--- config.mk ---
export PLATFORM = asap7
export DESIGN_NAME = ddr_index_addr_gen_flat
export DESIGN_NICKNAME = d
export VERILOG_FILES = /design/src/rtl/ddr_index_addr_gen_if.sv /design/src/rtl/ddr_index_addr_gen.sv /design/src/flat_wrapper.sv
export SDC_FILE = /design/constraint.sdc
export NUM_CORES = 1
export LEC_CHECK = 0
export ABC_AREA = 1
export BUFFER_PORTS_ARGS = -buffer_cell BUFx2_ASAP7_75t_R
export CAP_MARGIN = 20
export CORE_UTILIZATION = 40
export CORNER = BC
export CTS_CLUSTER_SIZE = 10
export DETAILED_ROUTE_END_ITERATION = 7
export HOLD_SLACK_MARGIN = 10.0
export PLACE_DENSITY_LB_ADDON = 0.15
export SYNTH_ARGS = -nofsm -noshare
export SYNTH_HDL_FRONTEND = slang
export SYNTH_SLANG_ARGS = --single-unit
--- constraint.sdc ---
# times in ps, capacitances in fF
create_clock -name clk -period 545 [get_ports clk]
set_input_delay 163.5 -clock clk [delete_from_list [all_inputs] [get_ports clk]]
set_output_delay 163.5 -clock clk [all_outputs]
set_load 1 [all_outputs]
--- src/rtl/ddr_index_addr_gen_if.sv ---
// ---------------------------------------------------------------------------
// ddr_index_addr_gen_if
//
// Purpose:
//   Groups the two streaming handshakes of the index-to-DDR-address generator.
//   The request side carries a burst (start index, beat count) from the line
//   scheduler. The address side carries one DDR address per beat to the DDR
//   command generator.
//
// Signals:
//   req_valid   requester -> generator   burst request valid
//   req_ready   generator -> requester   generator idle and clock-enabled
//   req_idx     requester -> generator   start line index   [IDX_W]
//   req_len     requester -> generator   beats in the burst [LEN_W]
//   addr_valid  generator -> consumer    address beat valid
//   addr_ready  consumer  -> generator   consumer takes the beat
//   addr        generator -> consumer    DDR address        [ADDR_W]
//   addr_sat    generator -> consumer    beat index was out of range
//   addr_last   generator -> consumer    final beat of the burst
//
// Modports:
//   master  the side that issues requests and consumes addresses
//           (scheduler / testbench)
//   slave   the address generator itself
// ---------------------------------------------------------------------------
interface ddr_index_addr_gen_if #(
    parameter int IDX_W  = 10,
    parameter int LEN_W  = 8,
    parameter int ADDR_W = 12
);

    logic              req_valid;
    logic              req_ready;
    logic [IDX_W-1:0]  req_idx;
    logic [LEN_W-1:0]  req_len;

    logic              addr_valid;
    logic              addr_ready;
    logic [ADDR_W-1:0] addr;
    logic              addr_sat;
    logic              addr_last;

    modport master (
        output req_valid,
        output req_idx,
        output req_len,
        input  req_ready,
        input  addr_valid,
        input  addr,
        input  addr_sat,
        input  addr_last,
        output addr_ready
    );

    modport slave (
        input  req_valid,
        input  req_idx,
        input  req_len,
        output req_ready,
        output addr_valid,
        output addr,
        output addr_sat,
        output addr_last,
        input  addr_ready
    );

endinterface

--- src/rtl/ddr_index_addr_gen.sv ---
// ---------------------------------------------------------------------------
// ddr_index_addr_gen
//
// Purpose:
//   Turns a burst request (start line index, beat count) into a stream of DDR
//   addresses. The address is computed as addr = BASE + idx*STRIDE. One
//   multiply is done per burst, for the first beat. Every later beat adds
//   STRIDE to the previous address.
//
//   The generator sits between the line scheduler and the DDR read/write
//   command generator. It replaces the old fixed index->address ROM.
//
// Ports:
//   clk     in   single clock; all logic is on the rising edge
//   reset   in   synchronous, active-high; a reset mid-burst drops the burst
//   ce      in   clock enable; 0 freezes every register and forces
//                req_ready low
//   bus     slave modport of ddr_index_addr_gen_if; carries the request
//           handshake (req_*) and the address handshake (addr_*)
//   busy    out  high whenever the FSM is not in IDLE
//
// Index range handling:
//   DDR_INDEX_WRAP_EN undefined (default):
//     Saturate mode. Any beat whose index is >= NUM_IDX reports ADDR_MAX
//     with addr_sat=1, and the index stops advancing.
//   DDR_INDEX_WRAP_EN defined:
//     Wrap mode. The index wraps modulo NUM_IDX. The wrapped beat, and a
//     first beat whose start index is out of range, report BASE with
//     addr_sat=1. ADDR_MAX is never emitted in this mode.
//
// Timing:
//   A request accepted on edge T gives its first addr_valid after edge T+2
//   (CALC registers the product; the first RUN cycle loads the output
//   register). After that the generator sustains one beat per clock.
//   The only combinational path to an output is ce/state -> req_ready.
// ---------------------------------------------------------------------------
module ddr_index_addr_gen #(
    parameter int IDX_W   = 10,
    parameter int LEN_W   = 8,
    parameter int ADDR_W  = 12,
    parameter int STRIDE  = 6,
    parameter int BASE    = 0,
    parameter int NUM_IDX = 680
) (
    input  logic                  clk,
    input  logic                  reset,
    input  logic                  ce,
    ddr_index_addr_gen_if.slave   bus,
    output logic                  busy
);

    localparam logic [ADDR_W-1:0] BASE_C    = ADDR_W'(BASE);
    localparam logic [ADDR_W-1:0] STRIDE_C  = ADDR_W'(STRIDE);
    localparam logic [IDX_W:0]    NUM_IDX_C = (IDX_W+1)'(NUM_IDX);
    localparam logic [IDX_W:0]    IDX_ONE   = (IDX_W+1)'(1);
    localparam logic [LEN_W-1:0]  LEN_ONE   = LEN_W'(1);
    localparam logic [LEN_W-1:0]  LEN_TWO   = LEN_W'(2);
`ifndef DDR_INDEX_WRAP_EN
    localparam logic [ADDR_W-1:0] ADDR_MAX  = ADDR_W'(BASE + NUM_IDX * STRIDE);
`endif

    // The clamp value BASE + NUM_IDX*STRIDE must fit in the address bus.
    // Otherwise the saturated address would silently alias a real line.
    generate
        if (BASE + NUM_IDX * STRIDE >= (1 << ADDR_W)) begin : g_addr_range_check
            $error("ddr_index_addr_gen: BASE + NUM_IDX*STRIDE does not fit in ADDR_W bits");
        end
    endgenerate

    typedef enum logic [1:0] {
        IDLE = 2'd0,
        CALC = 2'd1,
        RUN  = 2'd2
    } state_t;

    state_t             r_state;
    logic [IDX_W:0]     r_idx;
    logic [LEN_W-1:0]   r_remaining;
    logic [ADDR_W-1:0]  r_prod;
    logic               r_prod_sat;
    logic               r_addr_valid;
    logic [ADDR_W-1:0]  r_addr;
    logic               r_addr_sat;
    logic               r_addr_last;

    logic [ADDR_W-1:0]  w_mul_addr;
    logic [IDX_W:0]     w_calc_idx;
    logic [ADDR_W-1:0]  w_calc_addr;
    logic               w_calc_sat;
    logic [IDX_W:0]     w_idx_inc;
    logic [IDX_W:0]     w_step_idx;
    logic [ADDR_W-1:0]  w_step_addr;
    logic               w_step_sat;

    // Outputs come straight from registers. req_ready is the exception:
    // it must drop at once when ce is low, so it is decoded from ce and state.
    assign bus.req_ready  = ce && (r_state == IDLE);
    assign bus.addr_valid = r_addr_valid;
    assign bus.addr       = r_addr;
    assign bus.addr_sat   = r_addr_sat;
    assign bus.addr_last  = r_addr_last;
    assign busy           = (r_state != IDLE);

    // First-beat address of the burst: the only place the multiplier is used.
    // An out-of-range start index bypasses the product. In saturate mode it
    // becomes ADDR_MAX; in wrap mode it restarts at index 0 (address BASE).
    // Either way the beat is flagged with addr_sat.
    always_comb begin
        w_mul_addr  = BASE_C + ADDR_W'(r_idx) * STRIDE_C;
        w_calc_idx  = r_idx;
        w_calc_addr = w_mul_addr;
        w_calc_sat  = 1'b0;
        if (r_idx >= NUM_IDX_C) begin
`ifdef DDR_INDEX_WRAP_EN
            w_calc_idx  = '0;
            w_calc_addr = BASE_C;
`else
            w_calc_addr = ADDR_MAX;
`endif
            w_calc_sat  = 1'b1;
        end
    end

    // Follow-on beats advance the address with an adder rather than the
    // multiplier. The index register is one bit wider than req_idx, so
    // "index + 1" never wraps before it is compared against NUM_IDX.
    // In saturate mode the index freezes once it is out of range. In wrap
    // mode only the beat that rolls back to 0 carries addr_sat.
    always_comb begin
        w_idx_inc   = r_idx + IDX_ONE;
        w_step_idx  = w_idx_inc;
        w_step_addr = r_addr + STRIDE_C;
        w_step_sat  = 1'b0;
`ifdef DDR_INDEX_WRAP_EN
        if (w_idx_inc == NUM_IDX_C) begin
            w_step_idx  = '0;
            w_step_addr = BASE_C;
            w_step_sat  = 1'b1;
        end
`else
        if (r_idx >= NUM_IDX_C) begin
            w_step_idx  = r_idx;
            w_step_addr = ADDR_MAX;
            w_step_sat  = 1'b1;
        end else if (w_idx_inc >= NUM_IDX_C) begin
            w_step_addr = ADDR_MAX;
            w_step_sat  = 1'b1;
        end
`endif
    end

    // Main FSM: IDLE -> CALC -> RUN -> IDLE.
    //   IDLE  Latch the request. A zero-length burst is acknowledged and
    //         dropped without leaving IDLE.
    //   CALC  Register the first-beat product.
    //   RUN   The first cycle loads the output register from the product.
    //         After that, every accepted beat either loads the next address
    //         or, after the last beat, returns to IDLE.
    // r_remaining counts the beats still to transfer, including the one on
    // the bus. addr_last is therefore "remaining == 1" for the beat being
    // presented. ce low holds every register, so stalled beats stay frozen.
    always_ff @(posedge clk) begin
        if (reset) begin
            r_state      <= IDLE;
            r_idx        <= '0;
            r_remaining  <= '0;
            r_prod       <= '0;
            r_prod_sat   <= 1'b0;
            r_addr_valid <= 1'b0;
            r_addr       <= '0;
            r_addr_sat   <= 1'b0;
            r_addr_last  <= 1'b0;
        end else if (ce) begin
            case (r_state)
                IDLE: begin
                    if (bus.req_valid) begin
                        r_idx       <= {1'b0, bus.req_idx};
                        r_remaining <= bus.req_len;
                        if (bus.req_len != '0) begin
                            r_state <= CALC;
                        end
                    end
                end

                CALC: begin
                    r_idx      <= w_calc_idx;
                    r_prod     <= w_calc_addr;
                    r_prod_sat <= w_calc_sat;
                    r_state    <= RUN;
                end

                RUN: begin
                    if (!r_addr_valid) begin
                        r_addr_valid <= 1'b1;
                        r_addr       <= r_prod;
                        r_addr_sat   <= r_prod_sat;
                        r_addr_last  <= (r_remaining == LEN_ONE);
                    end else if (bus.addr_ready) begin
                        if (r_remaining == LEN_ONE) begin
                            r_addr_valid <= 1'b0;
                            r_addr_last  <= 1'b0;
                            r_state      <= IDLE;
                        end else begin
                            r_remaining <= r_remaining - LEN_ONE;
                            r_idx       <= w_step_idx;
                            r_addr      <= w_step_addr;
                            r_addr_sat  <= w_step_sat;
                            r_addr_last <= (r_remaining == LEN_TWO);
                        end
                    end
                end

                default: begin
                    r_state <= IDLE;
                end
            endcase
        end
    end

endmodule

--- src/flat_wrapper.sv ---
// flat-port wrapper written by rule: the top's interface ports become plain ports
module ddr_index_addr_gen_flat 
#(
    parameter int IDX_W   = 10,
    parameter int LEN_W   = 8,
    parameter int ADDR_W  = 12,
    parameter int STRIDE  = 6,
    parameter int BASE    = 0,
    parameter int NUM_IDX = 680
)
  (clk, reset, ce, busy, bus_req_valid, bus_req_idx, bus_req_len, bus_req_ready, bus_addr_valid, bus_addr, bus_addr_sat, bus_addr_last, bus_addr_ready);
  ddr_index_addr_gen_if #(.IDX_W(IDX_W), .LEN_W(LEN_W), .ADDR_W(ADDR_W)) bus_i ();
  input  logic clk;
  input  logic reset;
  input  logic ce;
  output logic busy;
  input wire logic [$bits(bus_i.req_valid)-1:0] bus_req_valid;
  input wire logic [$bits(bus_i.req_idx)-1:0] bus_req_idx;
  input wire logic [$bits(bus_i.req_len)-1:0] bus_req_len;
  output wire logic [$bits(bus_i.req_ready)-1:0] bus_req_ready;
  output wire logic [$bits(bus_i.addr_valid)-1:0] bus_addr_valid;
  output wire logic [$bits(bus_i.addr)-1:0] bus_addr;
  output wire logic [$bits(bus_i.addr_sat)-1:0] bus_addr_sat;
  output wire logic [$bits(bus_i.addr_last)-1:0] bus_addr_last;
  input wire logic [$bits(bus_i.addr_ready)-1:0] bus_addr_ready;
  assign bus_i.req_valid = bus_req_valid;
  assign bus_i.req_idx = bus_req_idx;
  assign bus_i.req_len = bus_req_len;
  assign bus_req_ready = bus_i.req_ready;
  assign bus_addr_valid = bus_i.addr_valid;
  assign bus_addr = bus_i.addr;
  assign bus_addr_sat = bus_i.addr_sat;
  assign bus_addr_last = bus_i.addr_last;
  assign bus_i.addr_ready = bus_addr_ready;
  ddr_index_addr_gen #(.IDX_W(IDX_W), .LEN_W(LEN_W), .ADDR_W(ADDR_W), .STRIDE(STRIDE), .BASE(BASE), .NUM_IDX(NUM_IDX)) u_core (.clk(clk), .reset(reset), .ce(ce), .bus(bus_i), .busy(busy));
endmodule
; ---- After elaboration in Yosys (flattened, before gate mapping)
; Index checks and enable logic that the tools add are counted.
[totals]
register_bits = 49
output_inout_bits = 17
[op_classes]
addsub = 3
n_lt_le_gt_ge = 2
mux = 35
reduce_logical = 12
n_mul = 1
n_eq_ne = 13
[op_table]
columns = op, count
row1 = 12-bit 2-to-1 mux, 6
row2 = 11-bit 2-to-1 mux, 5
row3 = 8-bit 2-to-1 mux, 4
row4 = 11-bit by 10-bit greater-or-equal comparator with 1-bit output (second input constant), 2
row5 = 11-bit one-hot mux with 2 select lines, 1
row6 = 8-bit one-hot mux with 2 select lines, 1
row7 = 2-bit != test (second input constant), 7
row8 = 12-bit by 3-bit adder with 12-bit output (second input constant), 1
row9 = 1-bit 2-to-1 mux, 12
row10 = 6-bit AND reduction, 2
row11 = 11-bit by 1-bit adder with 11-bit output (second input constant), 1
row12 = 11-bit by 2-bit multiplier with 11-bit output (second input constant), 1
row13 = 2-bit 2-to-1 mux, 5
row14 = 8-bit by 1-bit equality test with 1-bit output (second input constant), 1
row15 = 8-bit by 2-bit equality test with 1-bit output (second input constant), 1
row16 = 8-bit nonzero test, 1
row17 = 8-bit by 1-bit subtractor with 8-bit output (second input constant), 1
row18 = 7-bit AND reduction, 1
row19 = 2-bit one-hot mux with 3 select lines, 1
row20 = 2-bit by 1-bit != test with 1-bit output (second input constant), 2
row21 = 2-bit AND reduction, 2
row22 = 4-bit AND reduction, 1
row23 = 2-bit nonzero test, 2
row24 = 3-bit AND reduction, 1
row25 = other kinds (4), 4

; ---- Logic depth before layout (Yosys ltp)
; Gate-level depths: netlist of the first run.
[logic_depth]
depth_word = 7
mapped_depth = 12
depth_no_buf = 11

; ---- Least setup slack after synthesis of the first run
; No wires, ideal clock.
[synth_timing]
kind = input port to output port
start = input port ce
end = output port bus_req_ready
path_slack_ps = 202.8
t_arrival_ps = 178.7
stages = 2
required_ps = 381.5
path_cell_list = INVx1 NOR2x1
[synth_via]
elab_chain_cells = 1
[synth_rtl]
columns = item, line
row1 = from (decl), flat_wrapper.sv:15  ; input logic ce;
row2 = 1-bit logical AND, ddr_index_addr_gen.sv:97  ; assign bus.req_ready = ce && (r_state == IDLE);
row3 = to (decl), flat_wrapper.sv:20  ; output wire logic [$bits(bus_i.req_ready)-1:0] bus_req_ready;
; Every way passes these cells.

; ---- Worst setup path in the final report of the first run
[layout_timing]
start = register u_core.r_state[1]
end = output port bus_req_ready
[layout_via]
elab_chain_cells = 2
[layout_rtl]
columns = item, line
row1 = from (decl), ddr_index_addr_gen.sv:76  ; state_t r_state;
row2 = from (signal assigned), ddr_index_addr_gen.sv:164  ; r_state <= IDLE;
row3 = from (signal assigned), ddr_index_addr_gen.sv:180  ; r_state <= CALC;
row4 = from (signal assigned), ddr_index_addr_gen.sv:189  ; r_state <= RUN;
row5 = 2-bit logical NOT, ddr_index_addr_gen.sv:97
row6 = 1-bit logical AND, ddr_index_addr_gen.sv:97
; Every way passes these cells.

==> summary.md, run 1 <==
| Metric | Value |
|---|---|
| Status | complete, no violations |
| WP data required | 382 ps |
| Wire length per cell | 1.76 um |
| # IOs | 40 |
| Register-to-Register Path Depth | 8 |
| Hold Fails Final Rpt | 0 |
| Total global routing track utilization | 0.0661 |
| Final instance area | 52.4 um^2 |
| Skew-Pair Late Insertion Delay | 44 ps |
| Clock network power share | 0.198 |
| Worst Hold Launch | u_core.r_prod[4] |
| First-pass DRT Iterations | 4 |
| Share of cells above drive strength 1 | 0.319 |
| Initial Utilization | 0.410 |
| DR vias | 3313 |
| Crit path arrival time | 217 ps |
| Die ar. | 169 um^2 |
| # Post-CTS Setup Buffers | 0 |
| PwrDens | 6620 nW/um^2 |
| Cell-internal power | 228 uW |
| Post-DR vias/cell | 6.63 |
| Commonest non-fill, non-tap cell in the layout | DFFHQNx1 |
| Fin crit period | 380 ps |
| Worst Tran Pin Value | 171 ps |
| Clk buf depth | 2 |
| N_diodes | 0 |
| Tcrit/Tclk final | 0.697 |
| Syn_nets | 420 |
| I/O Buffers | 38 |
| R2R Path End | u_core.r_idx[8] |
| Final clock skew | 2.84 ps |
| Distinct cells, synth | 38 |
| Syn_area_per_cell | 0.123 um^2 |
| Worst Slack Setup Final | 165 ps |
| Final Setup Violations | 0 |
| Largest net degree at the start of global routing | 26 |
| Reg power frac | 0.466 |
| Worst setup SP type | flip-flop |
| Vias in the first global route | 3050 |
| RSZ-0062 raised after global routing | no |
| Top cell type's share of synthesized area | 0.283 |
| # fillers | 653 |
| Multi-input logic area | 30.8 um^2 |
| Comb power frac | 0.336 |
| Num CTS Buffers | 5 |
| Worst Setup End Kind | output port |
| # rows | 40 |
| Yosys warns | 1 |
| Die X | 13.0 um |
| Routed Antenna Nets | 0 |
| Cells after synthesis | 395 |
| Final max-slew violation count | 0 |
| Maximum capacitance violations | 0 |
| Post-Route Setup TNS | 0 ps |
| Gr ovfl total | 0 |
| Sequential area share after synthesis | 0.283 |
| Fmax | 2630 MHz |
| Core ar. | 118 um^2 |
| CTS sink cnt | 47 |
| Hold Path End | u_core.r_prod[4] |
| Pre-CTS WS | 164 ps |
| Routed wire length | 882 um |
| Die H | 13.0 um |
| Final net count | 445 |
| DRT iter0 DRCs | 59 |
| Area growth syn-to-layout | 8.08% |
| Area after DPL | 51.8 um^2 |
| Hold buffers post-CTS | 0 |
| RePlAce Congestion | 0.533 |
| Largest cells by area after synthesis | DFFHQNx1, AOI21x1, XOR2x2 |
| CTS tree | done |
| Post_cts resized | 0 |
| First-pass GRT wire length | 1450 um |
| Highest net fanout along the worst path | 14 |
| Detailed Place HPWL | 662 um |
| R2r startpoint | u_core.r_state[1] |
| Net Sw Frac | 0.342 |
| Flop-to-flop setup slack | 194 ps |
| Leakage | 32.1 nW |
| Worst vdd ir | 2.53 mV |
| Clk pin slew, worst setup/hold paths | 20 ps |
| Hold depth | 1 |
| Mapped cell area | 48.5 um^2 |
| Htree depth | 2 |
| Synthesis-stage register bit count | 47 |
| Cell taking the most area after synthesis | DFFHQNx1 |
| Clk Tree Root Cell | BUFx4 |
| Switch Pwr | 119 uW |
| Critical path type | flip-flop to output port |
| Commonest cells after routing, fill and taps aside | DFFHQNx1, INVx1, BUFx2 |
| Register Area | 13.7 um^2 |
| Hold crit path type | flip-flop to flip-flop |
| DRC violations left | 0 |
| Max_slew headroom | 0.465 |
==> flip-flops by register name, summed over array words and instances, names as in the netlist <==
name and flops:
u_core.r_prod 11, u_core.bus.addr_sat 1, u_core.r_state 2, u_core.r_remaining 8, u_core.r_idx 11, u_core.bus.addr_last 1, u_core.r_prod_sat 1, u_core.bus.addr_valid 1
u_core.bus.addr 11
==> Yosys cell counts <==
cell type / number
AO32x1: 1
BUFx4f: 1
MAJx2: 2
NAND2x1: 32
OR2x2: 4
BUFx3: 3
BUFx6f: 4
NOR3x1: 3
INVx1: 40
OR5x1: 2
AND3x1: 17
TIELOx1: 1
INVx4: 1
XNOR2x2: 3
AO21x2: 2
NOR2x2: 4
AND4x1: 2
AO21x1: 34
OA211x2: 7
OAI22x1: 1
INVx2: 4
FAx1: 2
AOI221x1: 5
BUFx2: 12
OAI21x1: 25
AOI21x1: 29
OR4x1: 2
NOR2x1: 31
OR3x1: 2
NAND3x1: 6
INVx3: 1
AND2x2: 18
AOI211x1: 1
OA21x2: 22
NAND2x2: 2
DFFHQNx1: 47
XOR2x2: 19
XOR2x1: 3
==> worst max path at each step <==
stage                       from               to  slack (ps)
2_1_floorplan                 ce    bus_req_ready         203
3_5_place_dp      bus_addr_ready  u_core.r_idx[6]         164
6_report       u_core.r_state[1]    bus_req_ready         165
5_1_grt        u_core.r_state[1]    bus_req_ready         155
4_1_cts        u_core.r_state[1]    bus_req_ready         163
3_3_place_gp      bus_addr_ready  u_core.r_idx[7]         166
==> power groups by stage <==
stage,clock network [mW],registers [mW],logic (mW)
after floorplan,0,0.161,0.111
after global placement,0,0.167,0.116
after detailed placement,0,0.167,0.117
after CTS,0.0701,0.162,0.117
after global routing,0.0735,0.163,0.122
final,0.0685,0.162,0.117
==> layout make-up <==
type,count,share of cell area
clock inverters,1,0.00139
repair buffers,38,0.0528
multi-input cells,281,0.587
flip-flops and latches,47,0.261
tie cells,1,0.000834
clock buffers,6,0.0111
inverters,46,0.0409
well taps,80,0.0445
==> cells by family (layout without fill, tap and decap cells) <==
| family | Yosys count | count (layout) | share of synthesized area |
|---|---|---|---|
| flops | 47 | 47 | 0.283 |
| fa+ha+maj | 4 | 4 | 0.0138 |
| compound gates | 127 | 127 | 0.289 |
| buf+inv | 66 | 91 | 0.0821 |
| simple gates | 125 | 125 | 0.249 |
| xor+xnor | 25 | 25 | 0.0836 |
| other cells | 1 | 1 | 0.000902 |
==> metal layers <==
metal | wire, um | up-vias | GRT usage
M1 | - | 1351 | -
M7 | 0 | - | 0
M3 | 390 | 129 | 0.120
M6 | 0 | 0 | 0
M5 | 24 | 0 | 0.0175
M2 | 405 | 1809 | 0.165
M4 | 61 | 24 | 0.0220
==> worst max-delay path, stage by stage, from the launching register on <==
cell and delay [ps]:
DFFHQNx1 74, NAND2x1 66, NOR2x1 14, BUFx2 17
==> metrics by stage <==
step / util / instances / total power [mW] / hold WS, ps
after global routing: 0.443 / 500 / 0.359 / 46.0
after floorplan: - / 395 / 0.272 / 41.1
after detailed placement: 0.437 / 493 / 0.284 / 43.2
final: 0.443 / 500 / 0.347 / 44.0
after CTS: 0.443 / 500 / 0.349 / 43.4
after global placement: 0.437 / 493 / 0.283 / 42.7
Power figures use the tool's default switching activity.
==> run 2: changes to the inputs <==
==> constraint.sdc (replaced) <==
# times in ps, capacitances in fF
create_clock -name clk -period 380 [get_ports clk]
set_input_delay 114 -clock clk [delete_from_list [all_inputs] [get_ports clk]]
set_output_delay 114 -clock clk [all_outputs]
set_load 1 [all_outputs]
==> run 2 against run 1 <==
Net effect: die area stayed put; critical path depth is 1 higher; setup slack worse by 96 ps.
==> summary.md, run 2 (same netlist as run 1, synthesis figures left out) <==
| Metric | Value |
|---|---|
| Post-DR vias/cell | 6.51 (-1.8%) |
| Hold crit path type | flip-flop to flip-flop |
| Skew-Pair Late Insertion Delay | 44 ps (about the same) |
| DRT iter0 DRCs | 97 (+64%) |
| DRC violations left | 0 (unchanged) |
| Highest net fanout along the worst path | 13 (-1) |
| First-pass DRT Iterations | 3 (-1) |
| Final max-slew violation count | 0 (unchanged) |
| Post_cts resized | 0 (unchanged) |
| Routed Antenna Nets | 0 (unchanged) |
| # Post-CTS Setup Buffers | 0 (unchanged) |
| Final core utilization | 0.448 (+0.00468) |
| Clk pin slew, worst setup/hold paths | 20 ps (about the same) |
| Worst Slack Setup Final | 69.2 ps (-95.7 ps) |
| Fin crit period | 311 ps |
| WP data required | 266 ps (-115 ps) |
| Initial Utilization | 0.410 (unchanged) |
| Critical path type | flip-flop to output port |
| N_diodes | 0 (unchanged) |
| Share of cells above drive strength 1 | 0.325 (+0.00642) |
| Total global routing track utilization | 0.0689 (+0.00280) |
| Clk buf depth | 2 (unchanged) |
| Maximum capacitance violations | 0 (unchanged) |
| Placed cell count | 497 (+0.81%) |
| Routed wire length | 898 um (+1.8%) |
| Status | complete, no violations |
| Core ar. | 118 um^2 (unchanged) |
| PwrDens | 9790 nW/um^2 (+48%) |
| Max_slew headroom | 0.604 (+0.139) |
| Area growth syn-to-layout | 9.23% |
| Fmax | 3220 MHz |
| CTS tree | done |
| Detailed Place HPWL | 676 um (+2.1%) |
| RePlAce Congestion | 0.530 (-0.51%) |
| # IOs | 40 (unchanged) |
| Final clock skew | 2.41 ps (-0.421 ps) |
| Post-Route Setup TNS | 0 ps (unchanged) |
| Fin Hold WS | 43.7 ps (-0.228 ps) |
| Pre-CTS WS | 49.2 ps (-115 ps) |
| Clk Tree Root Cell | BUFx4 |
| Vias in the first global route | 3074 (+0.79%) |
| Worst vdd ir | 3.53 mV (+39%) |
| DR vias | 3280 (-1.0%) |
| Worst setup SP type | flip-flop |
| Worst Tran Pin Value | 127 ps (-44.5 ps) |
| Commonest cells after routing, fill and taps aside | DFFHQNx1, INVx1, BUFx2 |
| Final net count | 449 (+0.90%) |
| Commonest non-fill, non-tap cell in the layout | DFFHQNx1 |
| RSZ-0062 raised after global routing | no |
| Die X | 13.0 um (unchanged) |
| Crit path arrival time | 197 ps (-20 ps) |
| Leakage | 32.7 nW (+2.1%) |
| # rows | 40 (unchanged) |
| Post-Layout Cell Count | 504 (+0.80%) |
| Num CTS Buffers | 5 (unchanged) |
| Final Setup Violations | 0 (unchanged) |
| Htree depth | 2 (unchanged) |
| Largest net degree at the start of global routing | 24 (-7.7%) |
| Tcrit/Tclk final | 0.818 |
| I/O Buffers | 38 (unchanged) |
| Worst Setup End Kind | output port |
| Die H | 13.0 um (unchanged) |
| Die ar. | 169 um^2 (unchanged) |
| Hold buffers post-CTS | 0 (unchanged) |
| Wire length per cell | 1.78 um (+1.0%) |
| First-pass GRT wire length | 1480 um (+2.4%) |
| # fillers | 635 (-2.8%) |
| Gr ovfl total | 0 (unchanged) |
| CTS sink cnt | 47 (unchanged) |
| Hold Fails Final Rpt | 0 (unchanged) |
-- run 2: cell type report --
type	count	area, um^2	share of cell area
Tap cell	80	2.33	0.0440
Clock buffer	7	0.860	0.0162
Sequential cell	47	13.7	0.259
Tie cell	1	0.0437	0.000826
Timing Repair Buffer	42	3.12	0.0589
Inverter	46	2.14	0.0405
Multi-Input combinational cell	281	30.8	0.581
-- run 2: path summary, 6_finish.rpt --
kind                          start          endpoint  slack [ps]  cells after the start
setup / recovery  u_core.r_state[1]     bus_req_ready          69                      4
hold / removal     u_core.r_prod[4]  u_core.r_prod[4]          44                      1
setup reg to reg  u_core.r_state[0]   u_core.r_idx[6]          70                      9
hold reg to reg    u_core.r_prod[4]  u_core.r_prod[4]          44                      1
-- run 2: layer usage --
metal / vias to the layer above / track usage / routed length (um)
M7: - / 0 / 0
M6: 0 / 0 / 0
M5: 0 / 0.0190 / 27
M4: 25 / 0.0273 / 66
M3: 115 / 0.122 / 398
M2: 1783 / 0.170 / 406
M1: 1357 / - / -
-- run 2: stage by stage --
stage / power (mW) / cell area (um^2)
floorplan: 0.390 / 48.5
global placement: 0.406 / 52.1
detailed placement: 0.407 / 52.1
CTS: 0.521 / 53.0
global route: 0.536 / 53.0
finish: 0.518 / 53.0
-- run 2: critical path, stage by stage (launching register included) --
cell	delay, ps
DFFHQNx1	74
NAND2x1	26
BUFx3	27
NOR2x1	10
BUFx2	15
-- run 2: where the power goes --
| group | internal [mW] | leakage, nW | total [mW] | switching, mW |
|---|---|---|---|---|
| sequential | 0.207 | 7.69 | 0.231 | 0.0241 |
| clock | 0.0558 | 0.696 | 0.118 | 0.0625 |
| combinational | 0.0834 | 24.4 | 0.169 | 0.0854 |
| total | 0.346 | 32.7 | 0.518 | 0.172 |
==> run 3: changes to the inputs <==
==> constraint.sdc (replaced) <==
# times in ps, capacitances in fF
create_clock -name clk -period 280 [get_ports clk]
set_input_delay 84 -clock clk [delete_from_list [all_inputs] [get_ports clk]]
set_output_delay 84 -clock clk [all_outputs]
set_load 1 [all_outputs]
==> run 3 against run 2 <==
Net effect: critical endpoint is now u_core.r_prod[9]; sequential power rose by 33%; final area rose by 2.9%; sequential cell count did not move; critical path depth rose by 6; first-iteration DRC count rose by 2.1%; critical path type is now flip-flop to flip-flop.
==> summary.md, run 3 (same netlist as run 1, synthesis figures left out) <==
| Metric | Value |
|---|---|
| M4 Wirelength | 51 um (-23%) |
| Hold Fails Final Rpt | 0 (unchanged) |
| Htree depth | 2 (unchanged) |
| N_diodes | 0 (unchanged) |
| Skew-Pair Late Insertion Delay | 44 ps (about the same) |
| PwrDens | 13800 nW/um^2 (+41%) |
| Fmax | 3860 MHz |
| Worst path slowest cell | DFFHQNx1 |
| Pre-CTS WS | 25.8 ps (-23.4 ps) |
| Worst setup SP type | flip-flop |
| I/O Buffers | 38 (unchanged) |
| Clk buf depth | 2 (unchanged) |
| Power Total | 752 uW (+45%) |
| Routed Antenna Nets | 0 (unchanged) |
| CTS tree | done |
| Post_cts resized | 0 (unchanged) |
| DRC violations left | 0 (unchanged) |
| Placed cell count | 509 (+2.4%) |
| Leakage | 34.7 nW (+6.0%) |
| # rows | 40 (unchanged) |
| Post-Route Setup TNS | 0 ps (unchanged) |
| Die H | 13.0 um (unchanged) |
| Worst Tran Pin Value | 77.6 ps (-49.0 ps) |
| Worst Setup End Kind | flip-flop |
| DR vias | 3275 (-0.15%) |
| Share of cells above drive strength 1 | 0.346 (+0.0201) |
| Max_slew headroom | 0.757 (+0.153) |
| Num CTS Buffers | 5 (unchanged) |
| Status | complete, no violations |
| Clk pin slew, worst setup/hold paths | 21 ps (about the same) |
| Final net count | 461 (+2.7%) |
| Clk Tree Root Cell | BUFx4 |
| RSZ-0062 raised after global routing | no |
| Final clock skew | 2.99 ps (+0.572 ps) |
| Slowest cell delay on critical path | 53 ps (-20 ps) |
| Detailed Place HPWL | 697 um (+3.1%) |
| DRT iter0 DRCs | 99 (+2.1%) |
| RePlAce Congestion | 0.527 (-0.60%) |
| Worst Slack Setup Final | 21.2 ps (-48.1 ps) |
| # IOs | 40 (unchanged) |
| Final Setup Violations | 0 (unchanged) |
| Total global routing track utilization | 0.0695 (+0.000647) |
| Tcrit/Tclk final | 0.924 |
| First-pass GRT wire length | 1510 um (+1.9%) |
| Commonest non-fill, non-tap cell in the layout | DFFHQNx1 |
| CTS sink cnt | 47 (unchanged) |
| # Post-CTS Setup Buffers | 0 (unchanged) |
| # fillers | 626 (-1.4%) |
| Core ar. | 118 um^2 (unchanged) |
| Fin crit period | 259 ps |
| Largest net degree at the start of global routing | 23 (-4.2%) |
| Commonest cells after routing, fill and taps aside | DFFHQNx1, INVx1, BUFx2 |
| WP data required | 311 ps (+45 ps) |
| Die X | 13.0 um (unchanged) |
| Vias in the first global route | 3171 (+3.2%) |
| Routed wire length | 896 um (-0.22%) |
| Worst vdd ir | 4.64 mV (+31%) |
| Hold crit path type | flip-flop to flip-flop |
| Critical path type | flip-flop to flip-flop |
| Gr ovfl total | 0 (unchanged) |
| Wire length on M2 | 405 um (-0.25%) |
| Area growth syn-to-layout | 12.4% |
| CP Cell Sequence | INVx1, AO21x1, AOI21x1, FAx1, INVx1, FAx1, MAJx2, MAJx2, XNOR2x2, AOI221x1 |
| Maximum capacitance violations | 0 (unchanged) |
| WL M3 | 410 um (+3.0%) |
| Initial Utilization | 0.410 (unchanged) |
| First-pass DRT Iterations | 4 (+1) |
| Die ar. | 169 um^2 (unchanged) |
| Flop-to-flop setup slack | 21 ps (-49 ps) |
| Post-Layout Cell Count | 517 (+2.6%) |
| Hold buffers post-CTS | 0 (unchanged) |
| Crit path arrival time | 290 ps (+94 ps) |
| Highest net fanout along the worst path | 5 (-8) |
| Wire length per cell | 1.73 um (-2.7%) |
| Final max-slew violation count | 0 (unchanged) |
| Post-DR vias/cell | 6.33 (-2.7%) |
run 3: cell count changes in the layout (fill, tap and decap cells not counted), sizes merged:
cell / before / now
BUF: 49 / 62
run 3: cell type report:
type	instances	area (um^2)	area share
multi-input cells	281	30.8	0.565
well taps	80	2.33	0.0428
repair buffers	54	4.29	0.0787
clock buffers	8	1.21	0.0222
flip-flops and latches	47	13.7	0.251
inverters	46	2.14	0.0393
tie cells	1	0.0437	0.000803
run 3: worst paths after layout:
| check | end | cells after the start | start |
|---|---|---|---|
| worst max-delay path | u_core.r_prod[9] | 10 | u_core.r_idx[1] |
| worst min register to register | u_core.r_prod[4] | 1 | u_core.r_prod[4] |
| worst max register to register | u_core.r_prod[9] | 10 | u_core.r_idx[1] |
| worst min-delay path | u_core.r_prod[4] | 1 | u_core.r_prod[4] |
run 3: through the flow:
| stage | hold slack (ps) | instance area [um^2] | util |
|---|---|---|---|
| after floorplan | 41.1 | 48.5 | - |
| after global placement | 42.9 | 53.3 | 0.450 |
| after detailed placement | 43.3 | 53.3 | 0.450 |
| after CTS | 43.5 | 54.5 | 0.460 |
| after global routing | 44.9 | 54.5 | 0.460 |
| final | 43.6 | 54.5 | 0.460 |
run 3: per-layer routing:
metal  track usage  vias up  part of all wire
M7               0        -                 0
M6               0        0                 0
M5          0.0208        0             0.032
M4          0.0194       26             0.057
M3           0.129      107              0.46
M2           0.171     1761              0.45
M1               -     1381                 -
run 3: where the power goes:
part,internal [mW],total (mW),switching (mW),leakage [nW]
Combinational,0.119,0.243,0.124,25.9
Sequential,0.281,0.307,0.0260,7.69
Clock,0.115,0.202,0.0870,1.07
Total,0.516,0.752,0.237,34.7
run 3: critical path: cells and delay by family (launching register included):
kind                     cells  cell delay [ps]
XOR/XNOR                     1               26
flip-flops                   1               53
adder cells (fa/ha/maj)      4               92
AO/OA/AOI/OAI                3               43
buffers and inverters        2               31
